--- src/rtl/div_scheduler_if.sv ---
// Request/response bundle between N requesters and the shared-divider scheduler.
// The scheduler uses the slave modport; requesters and the response sink use master.
interface div_scheduler_if #(
  parameter int N   = 4,
  parameter int M   = 32,
  parameter int IDW = $clog2(N)
);
  logic [N-1:0]          req_valid;
  logic [N-1:0]          req_ready;
  logic [N*M-1:0]        req_dividend;
  logic [N*M-1:0]        req_divisor;
  logic                  rsp_valid;
  logic                  rsp_ready;
  logic [IDW-1:0]        rsp_id;
  logic signed [M-1:0]   rsp_quotient;
  logic signed [M-1:0]   rsp_remainder;
  logic                  rsp_dbz;
  logic                  rsp_ovf;

  modport master (
    output req_valid, req_dividend, req_divisor, rsp_ready,
    input  req_ready, rsp_valid, rsp_id, rsp_quotient, rsp_remainder, rsp_dbz, rsp_ovf
  );

  modport slave (
    input  req_valid, req_dividend, req_divisor, rsp_ready,
    output req_ready, rsp_valid, rsp_id, rsp_quotient, rsp_remainder, rsp_dbz, rsp_ovf
  );
endinterface

--- src/rtl/div_scheduler.sv ---
// Round-robin arbiter sharing one registered signed divider between N requesters.
// Divide-by-zero and -MIN/-1 are answered locally and never reach the divider.
module div_scheduler #(
  parameter int N   = 4,
  parameter int M   = 32,
  parameter int IDW = $clog2(N)
) (
  input  logic                clk,
  input  logic                reset,
  div_scheduler_if.slave      bus,
  output logic signed [M-1:0] div_dividend,
  output logic signed [M-1:0] div_divisor,
  input  logic signed [M-1:0] div_quotient,
  input  logic signed [M-1:0] div_remainder,
  output logic                busy,
  output logic [15:0]         op_count
);

  typedef enum logic [1:0] {IDLE, ISSUE, CAPTURE, RESP} state_t;

  localparam logic signed [M-1:0] MIN_VAL = {1'b1, {(M-1){1'b0}}};

  state_t              state, state_next;
  logic [IDW-1:0]      ptr, grant_idx, cand, rsp_id_q;
  logic                grant_found, accept, exc_dbz, exc_ovf;
  logic signed [M-1:0] sel_dividend, sel_divisor;
  logic signed [M-1:0] opa, opb, rsp_q, rsp_r;
  logic                rsp_dbz_q, rsp_ovf_q;

  function automatic logic is_dbz(input logic signed [M-1:0] d);
    return d == '0;
  endfunction

  function automatic logic is_ovf(input logic signed [M-1:0] a, input logic signed [M-1:0] d);
    return (a == MIN_VAL) && (d == '1);
  endfunction

  // Search from ptr+1 upward, wrapping, and mux out the winner's operands.
  always_comb begin
    grant_found  = 1'b0;
    grant_idx    = '0;
    cand         = '0;
    sel_dividend = '0;
    sel_divisor  = '0;
    for (int k = 1; k <= N; k++) begin
      cand = IDW'((int'(ptr) + k) % N);
      if (!grant_found && bus.req_valid[cand]) begin
        grant_found = 1'b1;
        grant_idx   = cand;
      end
    end
    for (int i = 0; i < N; i++) begin
      if (IDW'(i) == grant_idx) begin
        sel_dividend = bus.req_dividend[i*M +: M];
        sel_divisor  = bus.req_divisor[i*M +: M];
      end
    end
  end

  assign accept  = (state == IDLE) && grant_found;
  assign exc_dbz = is_dbz(sel_divisor);
  assign exc_ovf = is_ovf(sel_dividend, sel_divisor);

  always_ff @(posedge clk or negedge reset) begin
    if (!reset) state <= IDLE;
    else        state <= state_next;
  end

  always_comb begin
    state_next    = state;
    bus.req_ready = '0;
    bus.rsp_valid = 1'b0;
    busy          = (state != IDLE);
    case (state)
      IDLE: begin
        if (accept) begin
          bus.req_ready = N'(1) << grant_idx;
          state_next    = (exc_dbz || exc_ovf) ? RESP : ISSUE;
        end
      end
      ISSUE:   state_next = CAPTURE;
      CAPTURE: state_next = RESP;
      RESP: begin
        bus.rsp_valid = 1'b1;
        if (bus.rsp_ready) state_next = IDLE;
      end
      default: state_next = IDLE;
    endcase
  end

  // Operand registers only load on normal ops so the divider never sees a zero divisor.
  always_ff @(posedge clk or negedge reset) begin
    if (!reset) begin
      ptr       <= IDW'(N - 1);
      opa       <= '0;
      opb       <= '0;
      rsp_id_q  <= '0;
      rsp_q     <= '0;
      rsp_r     <= '0;
      rsp_dbz_q <= 1'b0;
      rsp_ovf_q <= 1'b0;
      op_count  <= '0;
    end else begin
      if (accept) begin
        ptr      <= grant_idx;
        rsp_id_q <= grant_idx;
        if (exc_dbz) begin
          rsp_q     <= '0;
          rsp_r     <= sel_dividend;
          rsp_dbz_q <= 1'b1;
          rsp_ovf_q <= 1'b0;
        end else if (exc_ovf) begin
          rsp_q     <= MIN_VAL;
          rsp_r     <= '0;
          rsp_dbz_q <= 1'b0;
          rsp_ovf_q <= 1'b1;
        end else begin
          opa <= sel_dividend;
          opb <= sel_divisor;
        end
      end
      if (state == CAPTURE) begin
        rsp_q     <= div_quotient;
        rsp_r     <= div_remainder;
        rsp_dbz_q <= 1'b0;
        rsp_ovf_q <= 1'b0;
      end
      if (state == RESP && bus.rsp_ready) op_count <= op_count + 16'd1;
    end
  end

  assign div_dividend      = opa;
  assign div_divisor       = opb;
  assign bus.rsp_id        = rsp_id_q;
  assign bus.rsp_quotient  = rsp_q;
  assign bus.rsp_remainder = rsp_r;
  assign bus.rsp_dbz       = rsp_dbz_q;
  assign bus.rsp_ovf       = rsp_ovf_q;

endmodule
--- src/flat_wrapper.sv ---
// flat-port wrapper written by rule: the top's interface ports become plain ports
module div_scheduler_flat 
#(
  parameter int N   = 4,
  parameter int M   = 32,
  parameter int IDW = $clog2(N)
)
  (clk, reset, div_dividend, div_divisor, div_quotient, div_remainder, busy, op_count, bus_req_valid, bus_req_dividend, bus_req_divisor, bus_rsp_ready, bus_req_ready, bus_rsp_valid, bus_rsp_id, bus_rsp_quotient, bus_rsp_remainder, bus_rsp_dbz, bus_rsp_ovf);
  div_scheduler_if #(.N(N), .M(M), .IDW(IDW)) bus_i ();
  input  logic clk;
  input  logic reset;
  output logic signed [M-1:0] div_dividend;
  output logic signed [M-1:0] div_divisor;
  input  logic signed [M-1:0] div_quotient;
  input  logic signed [M-1:0] div_remainder;
  output logic busy;
  output logic [15:0] op_count;
  input wire logic [$bits(bus_i.req_valid)-1:0] bus_req_valid;
  input wire logic [$bits(bus_i.req_dividend)-1:0] bus_req_dividend;
  input wire logic [$bits(bus_i.req_divisor)-1:0] bus_req_divisor;
  input wire logic [$bits(bus_i.rsp_ready)-1:0] bus_rsp_ready;
  output wire logic [$bits(bus_i.req_ready)-1:0] bus_req_ready;
  output wire logic [$bits(bus_i.rsp_valid)-1:0] bus_rsp_valid;
  output wire logic [$bits(bus_i.rsp_id)-1:0] bus_rsp_id;
  output wire logic [$bits(bus_i.rsp_quotient)-1:0] bus_rsp_quotient;
  output wire logic [$bits(bus_i.rsp_remainder)-1:0] bus_rsp_remainder;
  output wire logic [$bits(bus_i.rsp_dbz)-1:0] bus_rsp_dbz;
  output wire logic [$bits(bus_i.rsp_ovf)-1:0] bus_rsp_ovf;
  assign bus_i.req_valid = bus_req_valid;
  assign bus_i.req_dividend = bus_req_dividend;
  assign bus_i.req_divisor = bus_req_divisor;
  assign bus_i.rsp_ready = bus_rsp_ready;
  assign bus_req_ready = bus_i.req_ready;
  assign bus_rsp_valid = bus_i.rsp_valid;
  assign bus_rsp_id = bus_i.rsp_id;
  assign bus_rsp_quotient = bus_i.rsp_quotient;
  assign bus_rsp_remainder = bus_i.rsp_remainder;
  assign bus_rsp_dbz = bus_i.rsp_dbz;
  assign bus_rsp_ovf = bus_i.rsp_ovf;
  div_scheduler #(.N(N), .M(M), .IDW(IDW)) u_core (.clk(clk), .reset(reset), .bus(bus_i), .div_dividend(div_dividend), .div_divisor(div_divisor), .div_quotient(div_quotient), .div_remainder(div_remainder), .busy(busy), .op_count(op_count));
endmodule
--- config.mk ---
export PLATFORM = asap7
export DESIGN_NAME = div_scheduler_flat
export DESIGN_NICKNAME = d
export VERILOG_FILES = /design/src/rtl/div_scheduler_if.sv /design/src/rtl/div_scheduler.sv /design/src/flat_wrapper.sv
export SDC_FILE = /design/constraint.sdc
export NUM_CORES = 1
export LEC_CHECK = 0
export BUFFER_PORTS_ARGS = -buffer_cell BUFx2_ASAP7_75t_R
export CAP_MARGIN = 20
export CORE_ASPECT_RATIO = 1.25
export CORE_MARGIN = 0.75
export CORE_UTILIZATION = 50
export CORNER = TC
export CTS_BUF_LIST = BUFx16f_ASAP7_75t_R
export DETAILED_ROUTE_END_ITERATION = 7
export MAX_ROUTING_LAYER = M5
export PLACE_DENSITY = 0.8
export SLEW_MARGIN = 20
export SYNTH_ARGS = -nofsm -noshare
export SYNTH_HDL_FRONTEND = slang
export SYNTH_SLANG_ARGS = --single-unit
--- constraint.sdc ---
# times in ps, capacitances in fF
create_clock -name clk -period 670 [get_ports clk]
set_input_delay 134 -clock clk [delete_from_list [all_inputs] [get_ports clk]]
set_output_delay 134 -clock clk [all_outputs]
set_load 1 [all_outputs]
==> flow_metrics.py, run 1 <==
metrics = {
    "min_path": {
        "whs_endpoint": "u_core.div_dividend[11]",
        "min_from": "u_core.div_dividend[11]",
        "hp-class": "reg2reg",
        "hold_depth": 1,
    },
    "layout": {
        "post-route-util_pct": 64.92,
        "fill_cells": 1836,
        "finalInstanceArea_um2": 220.9,
        "final_common_cell": "BUFx2",
        "drive_gt1_share_pct": 43.90,
        "syn2layout_area_growth_pct": 28.07,
        "regArea_um2": 57.62,
        "antenna_cells": 0,
        "finalNetCount": 2232,
        "final_cell_mix": "BUFx2, INVx1, DFFASRHQNx1, TIEHIx1, OR3x1",
        "multi_input_area_um2": 95.51,
    },
    "critical_path": {
        "critPathLaunch": "bus_req_valid[1]",
        "cp_max_fo": 77,
        "reg2reg_slack_ps": 63,
        "rr_startpoint": "u_core.ptr[0]",
        "worst_setup_path_start_kind": "input port",
        "crit_chain": "BUFx2, OR2x6, NAND3x2, BUFx10, NAND2x1, BUFx6f, AO221x1, AO22x1, OR5x1, OR5x1, NOR3x1, BUFx3, OR4x1, AND4x1",
        "path_class": "in2reg",
        "worstReg2RegEnd": "u_core.bus.rsp_remainder[11]",
        "cpPeakStageDelay_ps": 57,
        "ff2ff_path_depth": 13,
        "cp-end-kind": "flip-flop",
        "cp_num_buf_inv": 4,
        "required_ps": 707,
        "path_common_cell": "OR5x1",
        "path_delay_family": "simple AND/OR/NAND/NOR gates",
        "arrival_ps": 656,
        "crit_path_top_delay_cell": "OR5x1",
    },
    "detailed_routing": {
        "wl_um": 5905,
        "wl_per_cell_um": 2.853,
        "vias_per_cell": 8.182,
        "drtPass1Iterations": 5,
        "ant_nets": 0,
        "drc": 0,
        "via_count": 16940,
        "drt_iter0_drc": 664,
    },
    "floorplanning": {
        "die_h_um": 22.26,
        "initial_utilization_pct": 50.69,
        "floorplan.rows": 76,
        "core_area_um2": 340.2,
        "die_area_um2": 403.2,
        "io_pins": 481,
        "die_width_um": 18.11,
    },
    "sta": {
        "relSlewSlack_pct": 26.03,
        "fin_skew_ps": 6.322,
        "rsz0062_at_grt": "no",
        "period_minus_slack_ps": 619.6,
        "setup_viol": 0,
        "slew_viol_final": 0,
        "timing.fmax_mhz": 1614,
        "final.setup.tns_ps": 0,
        "worst_pin_slew_ps": 236.7,
        "min_period_over_period_pct": 92.47,
        "finalHoldViolCount": 0,
    },
    "pwr": {
        "seqPwrFrac_pct": 22.6,
        "p_leak_nw": 163.8,
        "swShare_pct": 40.94,
        "pwr_density_cell_nw_per_um2": 9659,
        "p_sw_mw": 0.8734,
        "max-vdd-ir-drop_mv": 7.403,
        "p_int_mw": 1.260,
        "power_frac_comb_pct": 62.6,
        "clkPwrFrac_pct": 14.9,
    },
    "flow_run": {
        "maxCapViolCount": 0,
    },
    "clocking": {
        "root_buffer": "BUFx16f",
        "cts_tree": "done",
        "cts_resized": 0,
        "clkSinkCount": 152,
        "htree_levels": 4,
        "clkSlewWorstSetupHoldPaths_ps": 12,
        "cts_setup_buffers": 0,
        "insertion_delay_ps": 61,
        "cts_buffers": 17,
        "clockBufferDepth": 2,
        "hold_buffers": 0,
    },
    "synthesis": {
        "async_flop_share_pct": 100.0,
        "avgSynthCellArea_um2": 0.1283,
        "synth_area_um2": 172.5,
        "yosys_register_bits": 152,
        "synth.yosys.seq_area_share_pct": 33.41,
        "ys_types": 39,
        "syn_inst": 1344,
        "synth_ff_type": "DFFASRHQNx1",
        "yosys_warnings": 1,
    },
    "global_routing": {
        "grt_overflow": 0,
        "grt_pass1_vias": 15270,
        "grt_max_degree": 92,
        "grt_usage_pct": 22.25,
        "grt_pass1_wl_um": 8566,
    },
    "status": {
        "outcome": "finished clean",
    },
    "placed_design": {
        "hpwl_um": 4611,
        "gp_congestion": 0.7335,
        "port_buffers": 480,
        "place_area_um2": 213.1,
    },
}
## cells in the mapped netlist (all sizes together), types with 2 or more instances
cell | n | area (µm²)
NAND3 | 6 | 1.225
OA33 | 31 | 4.520
OR3 | 133 | 11.63
AND2 | 38 | 3.324
OR4 | 71 | 7.246
XNOR2 | 9 | 1.443
AOI22 | 4 | 0.5832
OR2 | 11 | 1.050
AND4 | 68 | 6.940
NOR2 | 14 | 1.225
OA21 | 132 | 13.47
INV | 167 | 7.319
NAND2 | 21 | 2.012
OA211 | 31 | 3.616
AO21 | 64 | 5.599
AO221 | 43 | 6.269
AO211 | 6 | 1.400
AOI21 | 8 | 0.9331
OR5 | 11 | 1.283
AND3 | 73 | 6.503
OAI22 | 2 | 0.2916
NOR3 | 2 | 0.3208
AOI211 | 18 | 3.149
OAI21 | 48 | 5.599
BUF | 148 | 11.97
DFFASRHQN | 152 | 57.62
OA31 | 5 | 1.094
AO22 | 9 | 1.181
AOI221 | 17 | 3.470
## through the flow
stage	hold slack, ps	worst slack (ps)	power, mW	cells
finish	57.05	50.42	2.133	2070
CTS	56.87	65.88	2.117	2070
global route	58.56	41.06	2.190	2070
detailed placement	57.19	2.518	1.799	2038
floorplan	54.75	97.06	1.497	1495
global placement	56.64	8.835	1.786	2038
## worst register-to-register path, stage delays in order, from the launching register on
cell         delay (ps)
DFFASRHQNx1          81
BUFx3                42
AO22x1               38
NAND2x1              14
BUFx10               31
BUFx3                42
AND4x1               35
OR4x1                44
OR5x1                51
OR4x1                49
NOR3x1               35
BUFx3                54
OR4x1                39
AND4x1               30
## power groups by stage
stage	registers (mW)	clock network, mW	logic [mW]
5_1_grt	0.487	0.328	1.38
3_3_place_gp	0.485	0	1.30
4_1_cts	0.481	0.319	1.32
3_5_place_dp	0.486	0	1.31
2_1_floorplan	0.476	0	1.02
6_report	0.481	0.317	1.33
## kinds of logic after synthesis
logic type / share of synthesized area (%)
AND/OR/NAND/NOR: 24.86
AO/OA/AOI/OAI: 29.68
flip-flops: 33.41
other: 0.02536
buffers and inverters: 11.19
XOR/XNOR: 0.8370
## state kept, by name (all words and copies together) (netlist names)
signal and cells:
u_core.div_divisor 32, u_core.ptr 2, u_core.op_count 16, u_core.div_dividend 32, u_core.bus.rsp_quotient 32, u_core.bus.rsp_ovf 1, u_core.bus.rsp_remainder 32, u_core.bus.rsp_dbz 1
u_core.bus.rsp_id 2, u_core.state 2
## worst max path at each step
stage                                   end  slack [ps]  cells past startpoint
5_1_grt         u_core.bus.rsp_remainder[4]          41                     14
2_1_floorplan         u_core.div_divisor[6]          97                     15
3_3_place_gp   u_core.bus.rsp_remainder[10]           9                     14
6_report       u_core.bus.rsp_remainder[11]          50                     14
3_5_place_dp    u_core.bus.rsp_remainder[4]           3                     14
4_1_cts         u_core.bus.rsp_remainder[4]          66                     14
## metal layers
metal  vias to the layer above  wire length [µm]  global-route usage [%]
M5                           0               315                   5.957
M4                         327               979                   7.253
M6                           0                 0                       -
M7                           -                 0                       -
M2                        8793              1755                   36.09
M1                        5930                 -                       -
M3                        1886              2854                   34.59
## cell type report
class	instances	share of cell area, %
Sequential cell	152	26.09
Inverter	167	3.314
Tie cell	152	3.010
Clock buffer	17	2.469
Timing Repair Buffer	539	18.83
Multi-Input combinational cell	876	43.25
Clock inverter	15	1.036
Tap cell	152	2.007
Power figures use the tool's default switching activity.
==> run 2: changes to the inputs <==
--- a/config.mk
+++ b/config.mk
@@ -15,6 +15,7 @@
 export DETAILED_ROUTE_END_ITERATION = 7
 export MAX_ROUTING_LAYER = M5
 export PLACE_DENSITY = 0.8
+export REMOVE_ABC_BUFFERS = 1
 export SLEW_MARGIN = 20
 export SYNTH_ARGS = -nofsm -noshare
 export SYNTH_HDL_FRONTEND = slang
==> flow_metrics.py, run 2 (synthesis results as in run 1) <==
metrics = {
    "layout": {
        "final_common_cell": "BUFx2",
        "syn2layout_area_growth_pct": 28.28,
        "regArea_um2": 57.62,
        "finalNetCount": 2235,
        "finalInstanceArea_um2": 221.2,
        "post-route-util_pct": 65.03,
        "fill_cells": 1841,
        "antenna_cells": 0,
        "final_cell_mix": "BUFx2, INVx1, DFFASRHQNx1, TIEHIx1, OR3x1",
        "instances_no_fill": 2073,
        "multi_input_area_um2": 95.51,
        "drive_gt1_share_pct": 43.99,
    },
    "placed_design": {
        "gp_congestion": 0.6825,
        "hpwl_um": 4290,
        "dp.cells": 2037,
        "port_buffers": 480,
        "place_area_um2": 213.3,
    },
    "sta": {
        "fin_skew_ps": 7.356,
        "period_minus_slack_ps": 648.5,
        "finalHoldViolCount": 0,
        "relSlewSlack_pct": 27.95,
        "slew_viol_final": 0,
        "min_period_over_period_pct": 96.79,
        "rsz0062_at_grt": "no",
        "setup_viol": 0,
        "worst_pin_slew_ps": 230.6,
        "timing.fmax_mhz": 1542,
    },
    "critical_path": {
        "cp-end-kind": "flip-flop",
        "required_ps": 708,
        "reg2reg_slack_ps": 22,
        "path_class": "reg2reg",
        "cp_max_fo": 45,
        "arrival_ps": 687,
        "worst_setup_path_start_kind": "flip-flop",
    },
    "clocking": {
        "cts_tree": "done",
        "clkSinkCount": 152,
        "clkSlewWorstSetupHoldPaths_ps": 16,
        "insertion_delay_ps": 62,
        "cts_buffers": 17,
        "root_buffer": "BUFx16f",
        "clockBufferDepth": 2,
        "htree_levels": 4,
    },
    "floorplanning": {
        "initial_utilization_pct": 50.69,
        "die_h_um": 22.26,
        "floorplan.rows": 76,
        "io_pins": 481,
        "die_area_um2": 403.2,
        "die_width_um": 18.11,
        "core_area_um2": 340.2,
    },
    "global_routing": {
        "grt_pass1_wl_um": 8329,
        "grt_overflow": 0,
        "grt_max_degree": 76,
        "grt_pass1_vias": 15520,
        "grt_usage_pct": 21.31,
    },
    "detailed_routing": {
        "drt_iter0_drc": 584,
        "wl_per_cell_um": 2.702,
        "drc": 0,
        "wl_um": 5601,
        "via_count": 16860,
        "ant_nets": 0,
        "drtPass1Iterations": 6,
        "vias_per_cell": 8.131,
    },
    "pwr": {
        "power_mw": 2.116,
        "pwr_density_cell_nw_per_um2": 9565,
        "max-vdd-ir-drop_mv": 5.979,
        "p_leak_nw": 165.6,
    },
    "flow_run": {
        "maxCapViolCount": 0,
    },
    "min_path": {
        "hp-class": "reg2reg",
    },
    "status": {
        "outcome": "finished clean",
    },
}
[run 2: timing repair]
| item | CTS | global route |
|---|---|---|
| setup buffers | 0 | 2 |
| resized for setup | 0 | 0 |
| hold buffers | 0 | 0 |
| setup endpoints to repair | 0 | 6 |
[run 2: area by class of cell]
cell class              count  share of cell area (%)
clock inverters            15                  0.7777
clock buffers              17                   2.465
well taps                 152                   2.004
multi-input cells         876                   43.18
repair buffers            542                   19.22
flip-flops and latches    152                   26.05
tie cells                 152                   3.005
inverters                 167                   3.309
[run 2: worst max-delay path, stage by stage (launching register included)]
cell	delay [ps]
DFFASRHQNx1	97
NAND3x2	53
AND2x2	51
AND2x2	31
BUFx6f	25
AOI221x1	49
OR4x1	45
OR5x1	47
OR4x1	48
NOR3x1	36
BUFx6f	43
OR4x1	29
AND4x1	29
[run 2: path summary, 6_finish.rpt]
path | startpoint | endpoint | cells past startpoint
setup / recovery | u_core.ptr[0] | u_core.bus.rsp_remainder[21] | 12
hold / removal | u_core.div_divisor[2] | u_core.div_divisor[2] | 1
setup reg to reg | u_core.ptr[0] | u_core.bus.rsp_remainder[21] | 12
hold reg to reg | u_core.div_divisor[2] | u_core.div_divisor[2] | 1
max in group asynchronous | reset | u_core.div_divisor[30] | 2
min in group asynchronous | reset | u_core.op_count[7] | 1
[run 2: report_power, final]
group	internal [mW]	switching (mW)
sequential	0.429	0.0516
clock	0.184	0.128
combinational	0.651	0.672
[run 2: metal layers]
layer	global-route usage, %	part of all wire (%)	up-vias	wire, µm
M1	-	-	5936	-
M2	36.65	32	8784	1789
M3	32.50	47	1816	2657
M4	5.555	15	319	845
M5	5.689	5.5	0	307
M6	-	0	0	0
M7	-	0	-	0
[run 2: per-stage QoR]
| stage | hold WS (ps) | TNS, ps | worst slack [ps] |
|---|---|---|---|
| global route | 58.23 | 0 | 7.679 |
| floorplan | 54.75 | -59670 | -586.5 |
| CTS | 56.83 | 0 | 38.03 |
| finish | 56.68 | 0 | 21.51 |
| global placement | 56.69 | -18.66 | -3.825 |
| detailed placement | 56.58 | -29.68 | -5.667 |
==> run 3: changes to the inputs <==
--- a/config.mk
+++ b/config.mk
@@ -5,7 +5,6 @@
 export SDC_FILE = /design/constraint.sdc
 export NUM_CORES = 1
 export LEC_CHECK = 0
-export BUFFER_PORTS_ARGS = -buffer_cell BUFx2_ASAP7_75t_R
 export CAP_MARGIN = 20
 export CORE_ASPECT_RATIO = 1.25
 export CORE_MARGIN = 0.75
@@ -13,8 +12,9 @@
 export CORNER = TC
 export CTS_BUF_LIST = BUFx16f_ASAP7_75t_R
 export DETAILED_ROUTE_END_ITERATION = 7
+export DONT_BUFFER_PORTS = 1
 export MAX_ROUTING_LAYER = M5
-export PLACE_DENSITY = 0.8
+export PLACE_DENSITY = 0.68
 export REMOVE_ABC_BUFFERS = 1
 export SLEW_MARGIN = 20
 export SYNTH_ARGS = -nofsm -noshare
==> flow_metrics.py, run 3 (synthesis results as in run 1) <==
metrics = {
    "status": {
        "outcome": "finished clean",
    },
    "pwr": {
        "p_leak_nw": 128.3,
        "swShare_pct": 41.39,
        "max-vdd-ir-drop_mv": 7.207,
        "seqPwrFrac_pct": 24.4,
        "clkPwrFrac_pct": 16.0,
        "p_sw_mw": 0.8090,
        "pwr_density_cell_nw_per_um2": 10540,
        "power_frac_comb_pct": 59.7,
        "p_int_mw": 1.145,
    },
    "critical_path": {
        "critPathLaunch": "u_core.ptr[0]",
        "path_class": "reg2reg",
        "reg2reg_slack_ps": 43,
        "crit_path_top_delay_cell": "DFFASRHQNx1",
        "worstReg2RegEnd": "u_core.bus.rsp_remainder[27]",
        "ff2ff_path_depth": 13,
        "rr_startpoint": "u_core.ptr[0]",
        "path_delay_family": "simple AND/OR/NAND/NOR gates",
        "required_ps": 709,
        "cp_num_buf_inv": 3,
        "arrival_ps": 666,
        "cp-end-kind": "flip-flop",
        "worst_setup_path_start_kind": "flip-flop",
        "cpPeakStageDelay_ps": 59,
        "crit_chain": "BUFx6f, NAND2x2, OA21x2, OA21x2, NAND2x2, BUFx6f, OA21x2, OR5x1, OR5x1, NOR3x1, BUFx6f, OR4x1, AND4x1",
        "cp_max_fo": 57,
    },
    "clocking": {
        "cts_buffers": 17,
        "insertion_delay_ps": 61,
        "cts_setup_buffers": 0,
        "htree_levels": 4,
        "cts_tree": "done",
        "clockBufferDepth": 2,
        "cts_resized": 0,
        "hold_buffers": 0,
        "clkSlewWorstSetupHoldPaths_ps": 13,
        "root_buffer": "BUFx16f",
        "clkSinkCount": 152,
    },
    "floorplanning": {
        "die_h_um": 22.26,
        "io_pins": 481,
        "floorplan.rows": 76,
        "die_width_um": 18.11,
        "initial_utilization_pct": 50.69,
        "core_area_um2": 340.2,
        "die_area_um2": 403.2,
    },
    "sta": {
        "slew_viol_final": 0,
        "min_period_over_period_pct": 93.54,
        "finalHoldViolCount": 0,
        "fin_skew_ps": 6.427,
        "relSlewSlack_pct": 20.49,
        "setup_viol": 0,
        "rsz0062_at_grt": "no",
        "worst_pin_slew_ps": 254.4,
        "final.setup.tns_ps": 0,
        "fin_ws_ps": 43.31,
        "timing.fmax_mhz": 1596,
        "period_minus_slack_ps": 626.7,
    },
    "min_path": {
        "hp-class": "in2async",
    },
    "detailed_routing": {
        "drt_iter0_drc": 524,
        "wl_per_cell_um": 3.338,
        "vias_per_cell": 9.156,
        "drc": 0,
        "wl_um": 5294,
        "drtPass1Iterations": 5,
        "via_count": 14520,
        "ant_nets": 0,
    },
    "global_routing": {
        "grt_pass1_wl_um": 7604,
        "grt_overflow": 0,
        "grt_usage_pct": 19.84,
        "grt_max_degree": 153,
        "grt_pass1_vias": 12750,
    },
    "layout": {
        "finalNetCount": 1748,
        "regArea_um2": 57.62,
        "drive_gt1_share_pct": 24.90,
        "syn2layout_area_growth_pct": 7.524,
        "final_cell_mix": "INVx1, DFFASRHQNx1, TIEHIx1",
        "final_common_cell": "INVx1",
        "multi_input_area_um2": 95.51,
        "antenna_cells": 0,
        "fill_cells": 1845,
    },
    "placed_design": {
        "gp_congestion": 0.6626,
        "hpwl_um": 3935,
        "dp_slack_ps": 3.760,
        "port_buffers": 0,
    },
    "flow_run": {
        "maxCapViolCount": 0,
    },
}
==> run 3: cell types whose count changed in the layout (fill, tap and decap cells not counted), moves of 2 or more <==
cell	delta
INVx5	-2
BUFx3	-6
BUFx2	-479
INVx3	+2
==> run 3: worst max path at each step <==
| stage | to | slack (ps) | depth (start not counted) |
|---|---|---|---|
| 2_1_floorplan | u_core.div_dividend[0] | -586 | 10 |
| 3_3_place_gp | u_core.bus.rsp_remainder[31] | 18 | 12 |
| 3_5_place_dp | u_core.bus.rsp_remainder[29] | 4 | 12 |
| 4_1_cts | u_core.bus.rsp_remainder[29] | 19 | 12 |
| 5_1_grt | u_core.bus.rsp_remainder[14] | 28 | 13 |
| 6_report | u_core.bus.rsp_remainder[27] | 43 | 13 |
==> run 3: metal layers <==
| layer | wire (µm) | share of wire (%) | global-route usage (%) |
|---|---|---|---|
| M2 | 1672 | 32 | 32.76 |
| M3 | 2403 | 45 | 28.77 |
| M4 | 867 | 16 | 7.675 |
| M5 | 350 | 6.6 | 6.236 |
| M6 | 0 | 0 | - |
| M7 | 0 | 0 | - |
==> run 3: cell type report <==
class | count | share of cell area (%)
clock buffers | 17 | 2.941
clock inverters | 15 | 1.014
inverters | 167 | 3.947
multi-input cells | 876 | 51.51
flip-flops and latches | 152 | 31.07
well taps | 152 | 2.390
tie cells | 152 | 3.585
repair buffers | 55 | 3.538
==> run 3: power by group through the flow <==
| stage | clock, mW | sequential (mW) | combinational (mW) |
|---|---|---|---|
| 2_1_floorplan | 0 | 0.498 | 0.925 |
| 3_3_place_gp | 0 | 0.485 | 1.12 |
| 3_5_place_dp | 0 | 0.486 | 1.13 |
| 4_1_cts | 0.313 | 0.482 | 1.14 |
| 5_1_grt | 0.322 | 0.481 | 1.21 |
| 6_report | 0.312 | 0.476 | 1.17 |
==> run 3: through the flow <==
stage | hold slack [ps] | cell area (µm²) | std cells | utilization, % | power (mW)
after floorplan | 54.75 | 167.1 | 1347 | - | 1.423
after global placement | 56.38 | 176.9 | 1546 | 52.01 | 1.609
after detailed placement | 56.78 | 176.9 | 1546 | 52.01 | 1.621
after CTS | 49.65 | 184.3 | 1578 | 54.17 | 1.932
after global routing | 44.96 | 185.4 | 1586 | 54.51 | 2.014
final | 48.69 | 185.4 | 1586 | 54.51 | 1.954
